File: config.mk
export PLATFORM = asap7
export DESIGN_NAME = wl_core_data_demux
export DESIGN_NICKNAME = d
export VERILOG_FILES = /design/src/rtl/wl_core_data_demux.sv
export SDC_FILE = /design/constraint.sdc
export NUM_CORES = 1
export LEC_CHECK = 0
export BUFFER_PORTS_ARGS = -buffer_cell BUFx2_ASAP7_75t_R
export CORE_AREA = 1 1 13.8 14
export CORNER = TC
export CTS_CLUSTER_SIZE = 28
export DETAILED_ROUTE_END_ITERATION = 6
export DIE_AREA = 0 0 14.8 15
export GPL_TIMING_DRIVEN = 0
export PLACE_DENSITY = 0.69
export SYNTH_ARGS = -nofsm -noshare
export SYNTH_HDL_FRONTEND = slang
export SYNTH_SLANG_ARGS = --single-unit
File: constraint.sdc
# times in ps, capacitances in fF
create_clock -name clk_i -period 720 [get_ports clk_i]
set_clock_uncertainty 15 [all_clocks]
set_input_delay 0 -clock clk_i [delete_from_list [all_inputs] [get_ports clk_i]]
set_output_delay 0 -clock clk_i [all_outputs]
set_load 5 [all_outputs]
File: src/rtl/wl_core_data_demux.sv
// wl_pkg: reqrsp bus types and the NAPOT memory map seen by the core LSU.
// wl_core_data_demux: routes the core LSU reqrsp channel to data memory, the
// CSR file and the HWPE configuration port. A route FIFO records the target
// of every accepted request so that responses return strictly in order.
// Build option: WL_DEMUX_ERR_SLV_EN routes unmapped addresses to an internal
// error slave; without it unmapped addresses fall through to data memory.

package wl_pkg;

    typedef struct packed {
        logic [31:0] addr;
        logic        write;
        logic [31:0] data;
        logic [3:0]  strb;
        logic [1:0]  size;
    } core_data_req_chan_t;

    typedef struct packed {
        logic [31:0] data;
        logic        error;
    } core_data_rsp_chan_t;

    typedef struct packed {
        core_data_req_chan_t q;
        logic                q_valid;
        logic                p_ready;
    } core_data_req_t;

    typedef struct packed {
        core_data_rsp_chan_t p;
        logic                p_valid;
        logic                q_ready;
    } core_data_rsp_t;

    localparam logic [31:0] DMEM_BASE = 32'h0002_0000;
    localparam logic [31:0] DMEM_SIZE = 32'h0000_0200;
    localparam logic [31:0] CSR_BASE  = 32'h0004_0000;
    localparam logic [31:0] CSR_SIZE  = 32'h0000_0004;
    localparam logic [31:0] HWPE_BASE = 32'h0008_0000;
    localparam logic [31:0] HWPE_SIZE = 32'h0000_1000;

endpackage

module wl_core_data_demux #(
    parameter int unsigned NumOutstanding  = 4,
    parameter type         core_data_req_t = wl_pkg::core_data_req_t,
    parameter type         core_data_rsp_t = wl_pkg::core_data_rsp_t
) (
    input  logic           clk_i,
    input  logic           rst_ni,
    input  core_data_req_t core_req_i,
    output core_data_rsp_t core_rsp_o,
    output core_data_req_t dmem_req_o,
    input  core_data_rsp_t dmem_rsp_i,
    output core_data_req_t csr_req_o,
    input  core_data_rsp_t csr_rsp_i,
    output core_data_req_t hwpe_req_o,
    input  core_data_rsp_t hwpe_rsp_i,
    output logic           busy_o
);

    localparam int unsigned PtrW = (NumOutstanding > 1) ? $clog2(NumOutstanding) : 1;
    localparam int unsigned CntW = $clog2(NumOutstanding + 1);

    localparam logic [1:0] TGT_DMEM = 2'd0;
    localparam logic [1:0] TGT_CSR  = 2'd1;
    localparam logic [1:0] TGT_HWPE = 2'd2;
`ifdef WL_DEMUX_ERR_SLV_EN
    localparam logic [1:0] TGT_ERR      = 2'd3;
    localparam logic [1:0] TGT_UNMAPPED = TGT_ERR;
`else
    // DMEM only decodes the low address bits, so stray accesses alias into it.
    localparam logic [1:0] TGT_UNMAPPED = TGT_DMEM;
`endif

    logic [1:0]      sel_idx;
    logic [1:0]      head_idx;
    logic            sel_q_ready;
    logic            push;
    logic            pop;
    logic            fifo_full;
    logic            fifo_empty;
    logic [PtrW-1:0] wr_ptr;
    logic [PtrW-1:0] rd_ptr;
    logic [CntW-1:0] fill_cnt;
    logic [1:0]      route_q [NumOutstanding];

    function automatic logic napot_hit(input logic [31:0] addr,
                                       input logic [31:0] base,
                                       input logic [31:0] size);
        return (addr & ~(size - 32'd1)) == base;
    endfunction

    function automatic logic [PtrW-1:0] ptr_next(input logic [PtrW-1:0] ptr);
        if (ptr == PtrW'(NumOutstanding - 1)) begin
            return '0;
        end
        return ptr + PtrW'(1);
    endfunction

    assign fifo_full  = (fill_cnt == CntW'(NumOutstanding));
    assign fifo_empty = (fill_cnt == '0);
    assign head_idx   = route_q[rd_ptr];
    assign busy_o     = ~fifo_empty;

    // Address decode of the request currently presented by the core.
    always_comb begin
        sel_idx = TGT_UNMAPPED;
        if (napot_hit(core_req_i.q.addr, wl_pkg::DMEM_BASE, wl_pkg::DMEM_SIZE)) begin
            sel_idx = TGT_DMEM;
        end else if (napot_hit(core_req_i.q.addr, wl_pkg::CSR_BASE, wl_pkg::CSR_SIZE)) begin
            sel_idx = TGT_CSR;
        end else if (napot_hit(core_req_i.q.addr, wl_pkg::HWPE_BASE, wl_pkg::HWPE_SIZE)) begin
            sel_idx = TGT_HWPE;
        end
    end

    // Broadcast the payload, steer q_valid to the decoded target and p_ready to the FIFO head.
    always_comb begin
        dmem_req_o         = core_req_i;
        csr_req_o          = core_req_i;
        hwpe_req_o         = core_req_i;
        dmem_req_o.q_valid = 1'b0;
        csr_req_o.q_valid  = 1'b0;
        hwpe_req_o.q_valid = 1'b0;
        dmem_req_o.p_ready = 1'b0;
        csr_req_o.p_ready  = 1'b0;
        hwpe_req_o.p_ready = 1'b0;

        case (sel_idx)
            TGT_DMEM: sel_q_ready = dmem_rsp_i.q_ready;
            TGT_CSR:  sel_q_ready = csr_rsp_i.q_ready;
            TGT_HWPE: sel_q_ready = hwpe_rsp_i.q_ready;
            // The internal error slave never stalls.
            default:  sel_q_ready = 1'b1;
        endcase

        if (rst_ni && !fifo_full) begin
            case (sel_idx)
                TGT_DMEM: dmem_req_o.q_valid = core_req_i.q_valid;
                TGT_CSR:  csr_req_o.q_valid  = core_req_i.q_valid;
                TGT_HWPE: hwpe_req_o.q_valid = core_req_i.q_valid;
                default:  ;
            endcase
        end

        if (rst_ni && !fifo_empty) begin
            case (head_idx)
                TGT_DMEM: dmem_req_o.p_ready = core_req_i.p_ready;
                TGT_CSR:  csr_req_o.p_ready  = core_req_i.p_ready;
                TGT_HWPE: hwpe_req_o.p_ready = core_req_i.p_ready;
                default:  ;
            endcase
        end
    end

    // Core-facing handshake: q_ready from the decoded target, response from the FIFO head.
    always_comb begin
        core_rsp_o = '0;
        if (rst_ni) begin
            core_rsp_o.q_ready = sel_q_ready & ~fifo_full;
            if (!fifo_empty) begin
                case (head_idx)
                    TGT_DMEM: begin
                        core_rsp_o.p       = dmem_rsp_i.p;
                        core_rsp_o.p_valid = dmem_rsp_i.p_valid;
                    end
                    TGT_CSR: begin
                        core_rsp_o.p       = csr_rsp_i.p;
                        core_rsp_o.p_valid = csr_rsp_i.p_valid;
                    end
                    TGT_HWPE: begin
                        core_rsp_o.p       = hwpe_rsp_i.p;
                        core_rsp_o.p_valid = hwpe_rsp_i.p_valid;
                    end
`ifdef WL_DEMUX_ERR_SLV_EN
                    TGT_ERR: begin
                        core_rsp_o.p_valid = 1'b1;
                        core_rsp_o.p.error = 1'b1;
                    end
`endif
                    default: ;
                endcase
            end
        end
    end

    // q_ready already includes ~full, so a full FIFO refuses a push even on a pop cycle.
    assign push = core_req_i.q_valid & core_rsp_o.q_ready;
    assign pop  = core_rsp_o.p_valid & core_req_i.p_ready;

    // Route FIFO storage: one target index per accepted request.
    always_ff @(posedge clk_i or negedge rst_ni) begin
        if (!rst_ni) begin
            for (int i = 0; i < NumOutstanding; i++) begin
                route_q[i] <= '0;
            end
        end else if (push) begin
            route_q[wr_ptr] <= sel_idx;
        end
    end

    // Route FIFO pointers and fill count.
    always_ff @(posedge clk_i or negedge rst_ni) begin
        if (!rst_ni) begin
            wr_ptr   <= '0;
            rd_ptr   <= '0;
            fill_cnt <= '0;
        end else begin
            if (push) begin
                wr_ptr <= ptr_next(wr_ptr);
            end
            if (pop) begin
                rd_ptr <= ptr_next(rd_ptr);
            end
            case ({push, pop})
                2'b10:   fill_cnt <= fill_cnt + CntW'(1);
                2'b01:   fill_cnt <= fill_cnt - CntW'(1);
                default: fill_cnt <= fill_cnt;
            endcase
        end
    end

    // Fill count must stay within the FIFO depth.
    always @(posedge clk_i) begin
        if (rst_ni) begin
            assert (fill_cnt <= CntW'(NumOutstanding))
                else $error("route fifo overflow");
            assert (!(fifo_full && push))
                else $error("push into full route fifo");
        end
    end

endmodule

==> results of run 1 <==
per-stage QoR:
step           std cells  power (W)  setup slack, ps  utilization  hold slack [ps]
5_1_grt             1003  0.0005838            300.1       0.4900            9.993
3_5_place_dp         993  0.0005465            365.9       0.4849           -3.059
4_1_cts             1003  0.0005636            314.3       0.4900            8.056
2_1_floorplan        506  0.0004416            381.0            -           -36.16
6_report            1003  0.0005605            314.2       0.4900            7.696
3_3_place_gp         993  0.0005452            367.7       0.4849           -2.803
worst max-delay path: stages (launching register included):
cell         delay (ps)
DFFASRHQNx1          71
INVx1                20
OA211x2              44
OR2x2                24
BUFx2                30
NOR2x1               31
BUFx2                39
AO32x1               31
AND2x2               20
BUFx2                27
cell families after synthesis:
kind of cell	Yosys count	synth area share
and+or+nand+nor	122	0.2371
xor gates and xnor gates	8	0.02889
AOI/OAI and AO/OA	99	0.2308
buffers and inverters	247	0.3797
DFF	15	0.1225
other	1	0.0009422
registers in the layout, indices dropped and copies added (netlist names):
| signal | count |
|---|---|
| route_q | 8 |
| wr_ptr | 2 |
| rd_ptr | 2 |
| fill_cnt | 3 |
layout make-up:
type	instances	share of cell area
Timing Repair Buffer	399	0.3671
Multi-Input combinational cell	229	0.2911
Buffer	234	0.2153
Sequential cell	15	0.07176
Tap cell	94	0.03459
Tie cell	15	0.008280
Inverter	13	0.007176
Clock buffer	4	0.004784
repair_timing:
| item | in CTS | in global routing |
|---|---|---|
| gates resized for setup | 0 | 0 |
| hold endpoints to repair | 16 | 0 |
| hold buffers | 6 | 0 |
where the power goes:
group          switching [W]  leakage, nW  internal, W
Combinational       0.000256         65.4     0.000229
Clock             0.00000771        0.426   0.00000888
Sequential         0.0000139         2.76    0.0000446
path summary, 6_finish.rpt:
path / startpoint / end / cells past startpoint
setup / recovery: rd_ptr[0] / core_rsp_o[5] / 9
hold / removal: rst_ni / route_q[4] / 5
setup reg to reg: rd_ptr[1] / fill_cnt[0] / 8
hold reg to reg: route_q[0] / route_q[0] / 1
max in group asynchronous: rst_ni / fill_cnt[1] / 5
min in group clk_i: csr_rsp_i[1] / fill_cnt[2] / 5
routing by layer:
layer / GRT usage / vias to the layer above
M1: - / 2250
M2: 0.1687 / 2635
M3: 0.1632 / 567
M4: 0.07272 / 219
M5: 0.05566 / 0
M6: 0 / 0
M7: 0 / -
cells in the mapped netlist (all sizes together):
cell type	instances
BUF	234
AND2	77
AO21	42
AO32	33
DFFASRHQN	15
INV	13
NOR2	11
AOI21	9
NAND2	8
XNOR2	8
AND3	7
OR2	5
OR4	5
OA211	4
OR3	3
AO211	2
NOR3	2
OA21	2
OAI21	2
OAI22	2
OR5	2
AND4	1
AND5	1
AOI211	1
AOI22	1
OA33	1
TIEHI	1
==> reports/qor.yml, run 1 <==
outcome:
  outcome: "finished clean"
worst_setup_path:
  cp.required_ps: 705
  crit_type: "reg -> out"
  cp-end-kind: "output port"
  cp_max_fo: 10
  worstPathArrival_ps: 391
  startpoint_type: "flip-flop"
  reg2reg_slack_ps: 370
timing:
  rsz0062_at_grt: "no"
  final.setup.tns_ps: 0
  finalSetupViolCount: 0
  relSlewSlack: 0.7935
  worst_pin_slew_ps: 66.07
  slew_viol_final: 0
  clock.fmax_mhz: 2464
  hold_viol_final: 0
  finalCritPeriodShare: 0.5636
  period_minus_slack_ps: 405.8
final_layout:
  layout_commonest_cell: "BUFx2"
  multi_input_area_um2: 23.07
  drive_above_1_share: 0.8075
  final_area_um2: 79.24
  seq_area_um2: 5.686
  fillCellCount: 964
  nets: 1090
  final_cell_mix: "BUFx2 (634), AND2x2 (77), AO21x1 (41)"
  syn_to_final_growth_pct: 70.70
  insertedDiodeCount: 0
clocking:
  clockBufferDepth: 2
  cts_buffers: 3
  htreeDepth: 1
  clock_sinks: 15
  postCtsSetupRepairBufs: 0
  cts_tree: "done"
  clk_latency_ps: 50
  cts-root-buf: "BUFx4"
  clk_pin_slew_ps: 19
detailed_routing:
  routed_wl_mm: 1.830
  drt_iter0_markers: 69
  top_layer: "M5"
  wire_per_inst_um: 1.825
  viasPerCell: 5.654
  vias: 5671
  drt_pass1_iterations: 4
  wl_m2_um: 541
  m3_length_um: 711
  drtAntennaViolNets: 0
  drc_errors: 0
  wl_m4_um: 388
synthesis:
  syn-cell-area_um2: 46.42
  synth-seq-area-share: 0.1225
  synth.distinct_cells: 30
  syn_inst: 492
  ys_top_cells_by_area: "BUFx2 (37%), AND2x2 (15%), DFFASRHQNx1 (12%)"
  synth_area_per_cell_um2: 0.09436
  ys_ff_latch: 15
  yosys_warnings: 1
  netlist.top_cell.by_area: "BUFx2"
  netlist.area_leader.share: 0.3675
job:
  maxCapViolations: 0
grt:
  grt_pass1_wl_mm: 2.668
  grt_pass1_vias: 5398
  grt_max_degree: 16
  grt_usage: 0.09244
  overflow: 0
placed_design:
  port_buffers: 393
  hpwl_mm: 1.644
  place.gp.congestion: 0.5881
  dpl_cell_area_um2: 78.43
floorplanning:
  fp-row-count: 47
  start_util: 0.2871
  die_area_um2: 222.0
  core_um2: 161.7
  boundaryPins: 435
  die_x_um: 14.80
  die_h_um: 15
power_and_ir_drop:
  p_per_area_nw_per_um2: 7073
  ir_drop_v: 0.001706
  power.leakage_nw: 68.55
worst_hold_path:
  hp-class: "in -> async"
No activity file was read; power rests on OpenSTA's default activity.
==> run 2: changes to the inputs <==
==> config.mk (replaced) <==
export PLATFORM = asap7
export DESIGN_NAME = wl_core_data_demux
export DESIGN_NICKNAME = d
export VERILOG_FILES = /design/src/rtl/wl_core_data_demux.sv
export SDC_FILE = /design/constraint.sdc
export NUM_CORES = 1
export LEC_CHECK = 0
export ABC_AREA = 1
export BUFFER_PORTS_ARGS = -buffer_cell BUFx2_ASAP7_75t_R
export CORE_AREA = 1 1 14 14.2
export CORNER = TC
export CTS_CLUSTER_SIZE = 28
export DETAILED_ROUTE_END_ITERATION = 6
export DIE_AREA = 0 0 15 15.2
export GPL_TIMING_DRIVEN = 0
export PLACE_DENSITY = 0.68
export SYNTH_ARGS = -nofsm -noshare
export SYNTH_HDL_FRONTEND = slang
export SYNTH_SLANG_ARGS = --single-unit
==> constraint.sdc (replaced) <==
# times in ps, capacitances in fF
create_clock -name clk_i -period 405 [get_ports clk_i]
set_clock_uncertainty 15 [all_clocks]
set_input_delay 0 -clock clk_i [delete_from_list [all_inputs] [get_ports clk_i]]
set_output_delay 0 -clock clk_i [all_outputs]
set_load 5 [all_outputs]
==> reports/qor.yml, run 2 <==
outcome:
  outcome: "complete, but fails checks"
  violations: "negative hold slack"
timing:
  relSlewSlack: 0.7479
  worst_pin_slew_ps: 80.66
  hold_viol_final: 1
  final.setup.worst_slack_ps: 13.69
  rsz0062_at_grt: "no"
  clock.fmax_mhz: 2556
  hold_ws_ps: -0.2883
  final.setup.tns_ps: 0
  period_minus_slack_ps: 391.3
  slew_viol_final: 0
  finalCritPeriodShare: 0.9662
  finalSetupViolCount: 0
final_layout:
  layout_commonest_cell: "BUFx2"
  reg_top3: "route_q: 8 flops, fill_cnt: 3 flops"
  seq_area_um2: 5.686
  nets: 1093
  fillCellCount: 949
  final_util: 0.4861
  final_cell_mix: "BUFx2 (622), AO22x1 (33), AND2x2 (32)"
  largest_register: "route_q"
  final_area_um2: 81.65
  insertedDiodeCount: 0
  multi_input_area_um2: 24.61
  drive_above_1_share: 0.7632
  largest_register_ffs: 8
  syn_to_final_growth_pct: 69.18
placed_design:
  hpwl_mm: 1.649
  place_ws_ps: 15.79
  port_buffers: 393
  place.gp.congestion: 0.6060
  dpl_cell_area_um2: 80.32
floorplanning:
  start_util: 0.2873
  boundaryPins: 435
  fp-row-count: 48
  core_um2: 168.0
  die_x_um: 15
  die_h_um: 15.20
  die_area_um2: 228.0
clocking:
  clk_latency_ps: 50
  htreeDepth: 1
  cts_buffers: 3
  cts-root-buf: "BUFx4"
  clockBufferDepth: 2
  cts_tree: "done"
  clk_pin_slew_ps: 19
  clock_sinks: 15
worst_setup_path:
  rr_startpoint: "rd_ptr[0]"
  crit_type: "reg -> out"
  crit_family: "buffers and inverters"
  startpoint_type: "flip-flop"
  cpMostUsedCell: "BUFx3"
  worstPathArrival_ps: 376
  crit_slowest_cell: "DFFASRHQNx1"
  startpoint: "rd_ptr[0]"
  cp-end-kind: "output port"
  cp_max_fo: 10
  cp.required_ps: 390
  critPathBufInv: 5
  slowest_delay_ps: 69
  critical_path.cell_chain: "BUFx12f > OAI21x1 > OAI22x1 > BUFx3 > NAND2x1 > INVx1 > BUFx3 > AO22x1 > AO21x1 > AND2x2 > BUFx2"
synthesis:
  async_reset_ff_frac: 1.000
  netlist.area_leader.share: 0.3399
  synth_compound_area_frac: 0.2091
  ys_top_cells_by_area: "BUFx2 (34%), DFFASRHQNx1 (12%), AO22x1 (9.0%)"
  yosys_warnings: 1
  synth_most_common_cell: "BUFx2"
  syn-cell-area_um2: 48.26
  synthAdderAreaFrac: 0
  ys.flop_type: "DFFASRHQNx1"
  yosys.area_share.simple: 0.2840
  synth_comb_area_leader: "buffers and inverters"
  netlist.top_cell.by_area: "BUFx2"
  synth-seq-area-share: 0.1178
  synthTopCellsByCount: "BUFx2 (225), AO22x1 (33), AND2x2 (32), NOR2x1 (31), AO21x1 (29)"
  syn_inst: 491
  ys_ff_latch: 15
  synth-xor-area-share: 0.01692
  synth.distinct_cells: 28
  synth_area_per_cell_um2: 0.09829
grt:
  grt_usage: 0.09042
  grt_max_degree: 16
  overflow: 0
  grt_pass1_wl_mm: 2.682
  grt_pass1_vias: 5316
power_and_ir_drop:
  finalPower_w: 0.0009860
  power.leakage_nw: 68.60
  p_per_area_nw_per_um2: 12080
  ir_drop_v: 0.003331
detailed_routing:
  vias: 5452
  routed_wl_mm: 1.808
  drt_iter0_markers: 59
  drtAntennaViolNets: 0
  viasPerCell: 5.409
  drt_pass1_iterations: 4
  drc_errors: 0
  wire_per_inst_um: 1.794
worst_hold_path:
  hold_start: "dmem_rsp_i[0]"
  hp-class: "in -> reg"
job:
  maxCapViolations: 0
==> run 2: layout make-up <==
cell class / count / share of cell area
Inverter: 18 / 0.01179
Buffer: 228 / 0.2079
Clock buffer: 4 / 0.006250
Tap cell: 96 / 0.03429
Tie cell: 15 / 0.008036
Multi-Input combinational cell: 229 / 0.3014
Timing Repair Buffer: 403 / 0.3607
Sequential cell: 15 / 0.06964
==> run 2: cell families after synthesis <==
group | Yosys count
other | 1
DFF | 15
xor gates and xnor gates | 5
and+or+nand+nor | 134
buffers and inverters | 246
AOI/OAI and AO/OA | 90
==> run 2: repair_timing <==
item,4_1_cts,5_1_grt
endpoints found under the hold margin,16,0
gates resized for setup,0,1
hold buffers,5,0
pin swaps,2,0
setup buffers,4,1
setup endpoints to repair,31,8
==> run 2: path summary, 6_finish.rpt <==
check / endpoint / slack [ps] / cells after the start
hold reg to reg: route_q[1] / 44 / 1
min in group asynchronous: fill_cnt[1] / 4 / 5
max in group asynchronous: fill_cnt[0] / 347 / 5
setup reg to reg: fill_cnt[0] / 37 / 13
hold / removal: fill_cnt[2] / -0.3 / 6
setup / recovery: core_rsp_o[9] / 14 / 11
==> run 2: metrics by stage <==
stage | std cells | hold slack, ps
after floorplan | 505 | -36.16
after global placement | 994 | -3.945
after detailed placement | 994 | -2.770
after CTS | 1007 | 0.9275
after global routing | 1008 | 6.006
final | 1008 | -0.2883
==> run 2: metal layers <==
layer | vias up | routed length (um) | GRT usage
M1 | 2209 | - | -
M2 | 2527 | 543 | 0.1666
M3 | 539 | 715 | 0.1663
M4 | 177 | 391 | 0.07609
M5 | 0 | 157 | 0.03822
M6 | 0 | 0 | 0
M7 | - | 0 | 0
==> run 2: tightest hold or removal path: cells and delay by family <==
family | cells | cell delay, ps
and+or+nand+nor | 4 | 44
AOI/OAI and AO/OA | 1 | 19
buffers and inverters | 1 | 16
==> run 2: where the power goes <==
part           switching [W]  leakage [nW]   total, W  internal [W]
Clock              0.0000147         0.665  0.0000383     0.0000237
Sequential         0.0000263          2.55  0.0000988     0.0000725
Combinational       0.000469          65.4   0.000849      0.000379
==> run 3: changes to the inputs <==
--- a/config.mk
+++ b/config.mk
@@ -5,14 +5,12 @@
 export SDC_FILE = /design/constraint.sdc
 export NUM_CORES = 1
 export LEC_CHECK = 0
-export ABC_AREA = 1
 export BUFFER_PORTS_ARGS = -buffer_cell BUFx2_ASAP7_75t_R
-export CORE_AREA = 1 1 14 14.2
+export CORE_AREA = 1 1 13.9 14.1
 export CORNER = TC
 export CTS_CLUSTER_SIZE = 28
 export DETAILED_ROUTE_END_ITERATION = 6
-export DIE_AREA = 0 0 15 15.2
-export GPL_TIMING_DRIVEN = 0
+export DIE_AREA = 0 0 14.9 15.1
 export PLACE_DENSITY = 0.68
 export SYNTH_ARGS = -nofsm -noshare
 export SYNTH_HDL_FRONTEND = slang
==> reports/qor.yml, run 3 (synthesis results as in run 1) <==
clocking:
  clk_pin_slew_ps: 19
  cts_buffers: 3
  cts-root-buf: "BUFx4"
  htreeDepth: 1
  clock_sinks: 15
  clockBufferDepth: 2
  clk_latency_ps: 50
  cts_tree: "done"
job:
  maxCapViolations: 0
grt:
  grt_pass1_vias: 4523
  grt_use_m3: 0.1327
  use_m2: 0.1468
  grt_usage: 0.07612
  grt_busiest_layer: "M2"
  grtUsagem4: 0.06687
  overflow: 0
  grt_max_degree: 38
  grt_pass1_wl_mm: 2.237
timing:
  period_minus_slack_ps: 389.9
  final.setup.tns_ps: 0
  finalSetupViolCount: 0
  hold_ws_ps: 5.163
  hold_viol_final: 0
  relSlewSlack: 0.7442
  rsz0062_at_grt: "no"
  finalCritPeriodShare: 0.9628
  clock.fmax_mhz: 2565
  final.setup.worst_slack_ps: 15.08
  slew_viol_final: 0
  worst_pin_slew_ps: 81.86
detailed_routing:
  drc_errors: 0
  wl_m4_um: 303
  drt_pass1_iterations: 4
  viasPerCell: 6.387
  m3_length_um: 597
  drtAntennaViolNets: 0
  drt_iter0_markers: 131
  routed_wl_mm: 1.510
  wire_per_inst_um: 2.157
  wl_m2_um: 487
  vias: 4471
final_layout:
  syn_to_final_growth_pct: 23.68
  multi_input_area_um2: 23.07
  fillCellCount: 832
  largest_register_ffs: 8
  nets: 785
  insertedDiodeCount: 0
  drive_above_1_share: 0.7103
  layout_commonest_cell: "BUFx2"
  seq_area_um2: 5.686
  reg_top3: "route_q: 8 flops, fill_cnt: 3 flops"
  final_cell_mix: "BUFx2 (319), AND2x2 (77), AO21x1 (41)"
  largest_register: "route_q"
worst_setup_path:
  crit_type: "reg -> out"
  worstPathArrival_ps: 375
  rr_worst_depth: 9
  cp-end-kind: "output port"
  cp.required_ps: 390
  startpoint_type: "flip-flop"
  cp_max_fo: 34
floorplanning:
  fp-row-count: 48
  die_x_um: 14.90
  die_h_um: 15.10
  start_util: 0.2787
  core_um2: 166.6
  boundaryPins: 435
  die_area_um2: 225.0
power_and_ir_drop:
  p_comb_frac: 0.857
  power.share.clock: 0.032
  p_seq_frac: 0.111
  ir_drop_v: 0.003988
  p_per_area_nw_per_um2: 16400
  p_int_w: 0.0004591
  swShare: 0.5122
  power.leakage_nw: 48.38
  p_sw_w: 0.0004822
placed_design:
  port_buffers: 270
  place_ws_ps: 51.24
  hpwl_mm: 1.191
  place.gp.congestion: 0.6085
outcome:
  outcome: "finished clean"
worst_hold_path:
  hp-class: "in -> async"
==> run 3: critical path, stage by stage, from the launching register on <==
cell,delay [ps]
DFFASRHQNx1,67
INVx1,19
OA211x2,44
OR2x2,45
NOR2x1,19
BUFx4f,39
AO32x1,35
AND2x2,22
BUFx2,28
==> run 3: path summary, 6_finish.rpt <==
kind,slack [ps],to,startpoint
worst min register to register,44,route_q[7],route_q[7]
worst min-delay path,5,route_q[2],rst_ni
max in group asynchronous,322,fill_cnt[0],rst_ni
worst max register to register,50,fill_cnt[1],fill_cnt[0]
worst max-delay path,15,core_rsp_o[25],rd_ptr[0]
min in group clk_i,7,fill_cnt[2],csr_rsp_i[1]
==> run 3: power by group through the flow <==
stage	sequential (W)	clock (W)	combinational [W]
global placement	0.000109	0	0.000749
finish	0.000104	0.0000297	0.000807
floorplan	0.000102	0	0.000683
detailed placement	0.000110	0	0.000750
CTS	0.000108	0.0000302	0.000797
global route	0.000107	0.0000320	0.000841
==> run 3: cell type report <==
type,instances,share of cell area
inverters,13,0.009904
multi-input cells,229,0.4017
well taps,96,0.04876
clock buffers,4,0.006602
repair buffers,328,0.4225
flip-flops and latches,15,0.09904
tie cells,15,0.01143
==> run 3: routing by layer <==
layer,part of all wire,vias up
M2,0.32,2111
M6,0,0
M5,0.081,0
M1,-,1640
M7,0,-
M3,0.40,472
M4,0.20,248
==> run 3: what timing repair did <==
| item | CTS | global route |
|---|---|---|
| hold endpoints to repair | 139 | 0 |
| hold buffers | 48 | 0 |
| resized for setup | 0 | 1 |
| endpoints found under the setup margin | 0 | 33 |
| setup buffers | 0 | 3 |
==> run 3: metrics by stage <==
stage	instances	instance area [um2]	total power, W	utilization
6_report	700	57.42	0.0009414	0.3447
3_5_place_dp	645	53.19	0.0008599	0.3193
4_1_cts	697	57.07	0.0009350	0.3426
5_1_grt	700	57.42	0.0009799	0.3447
3_3_place_gp	645	53.19	0.0008577	0.3193
2_1_floorplan	506	47.04	0.0007850	-
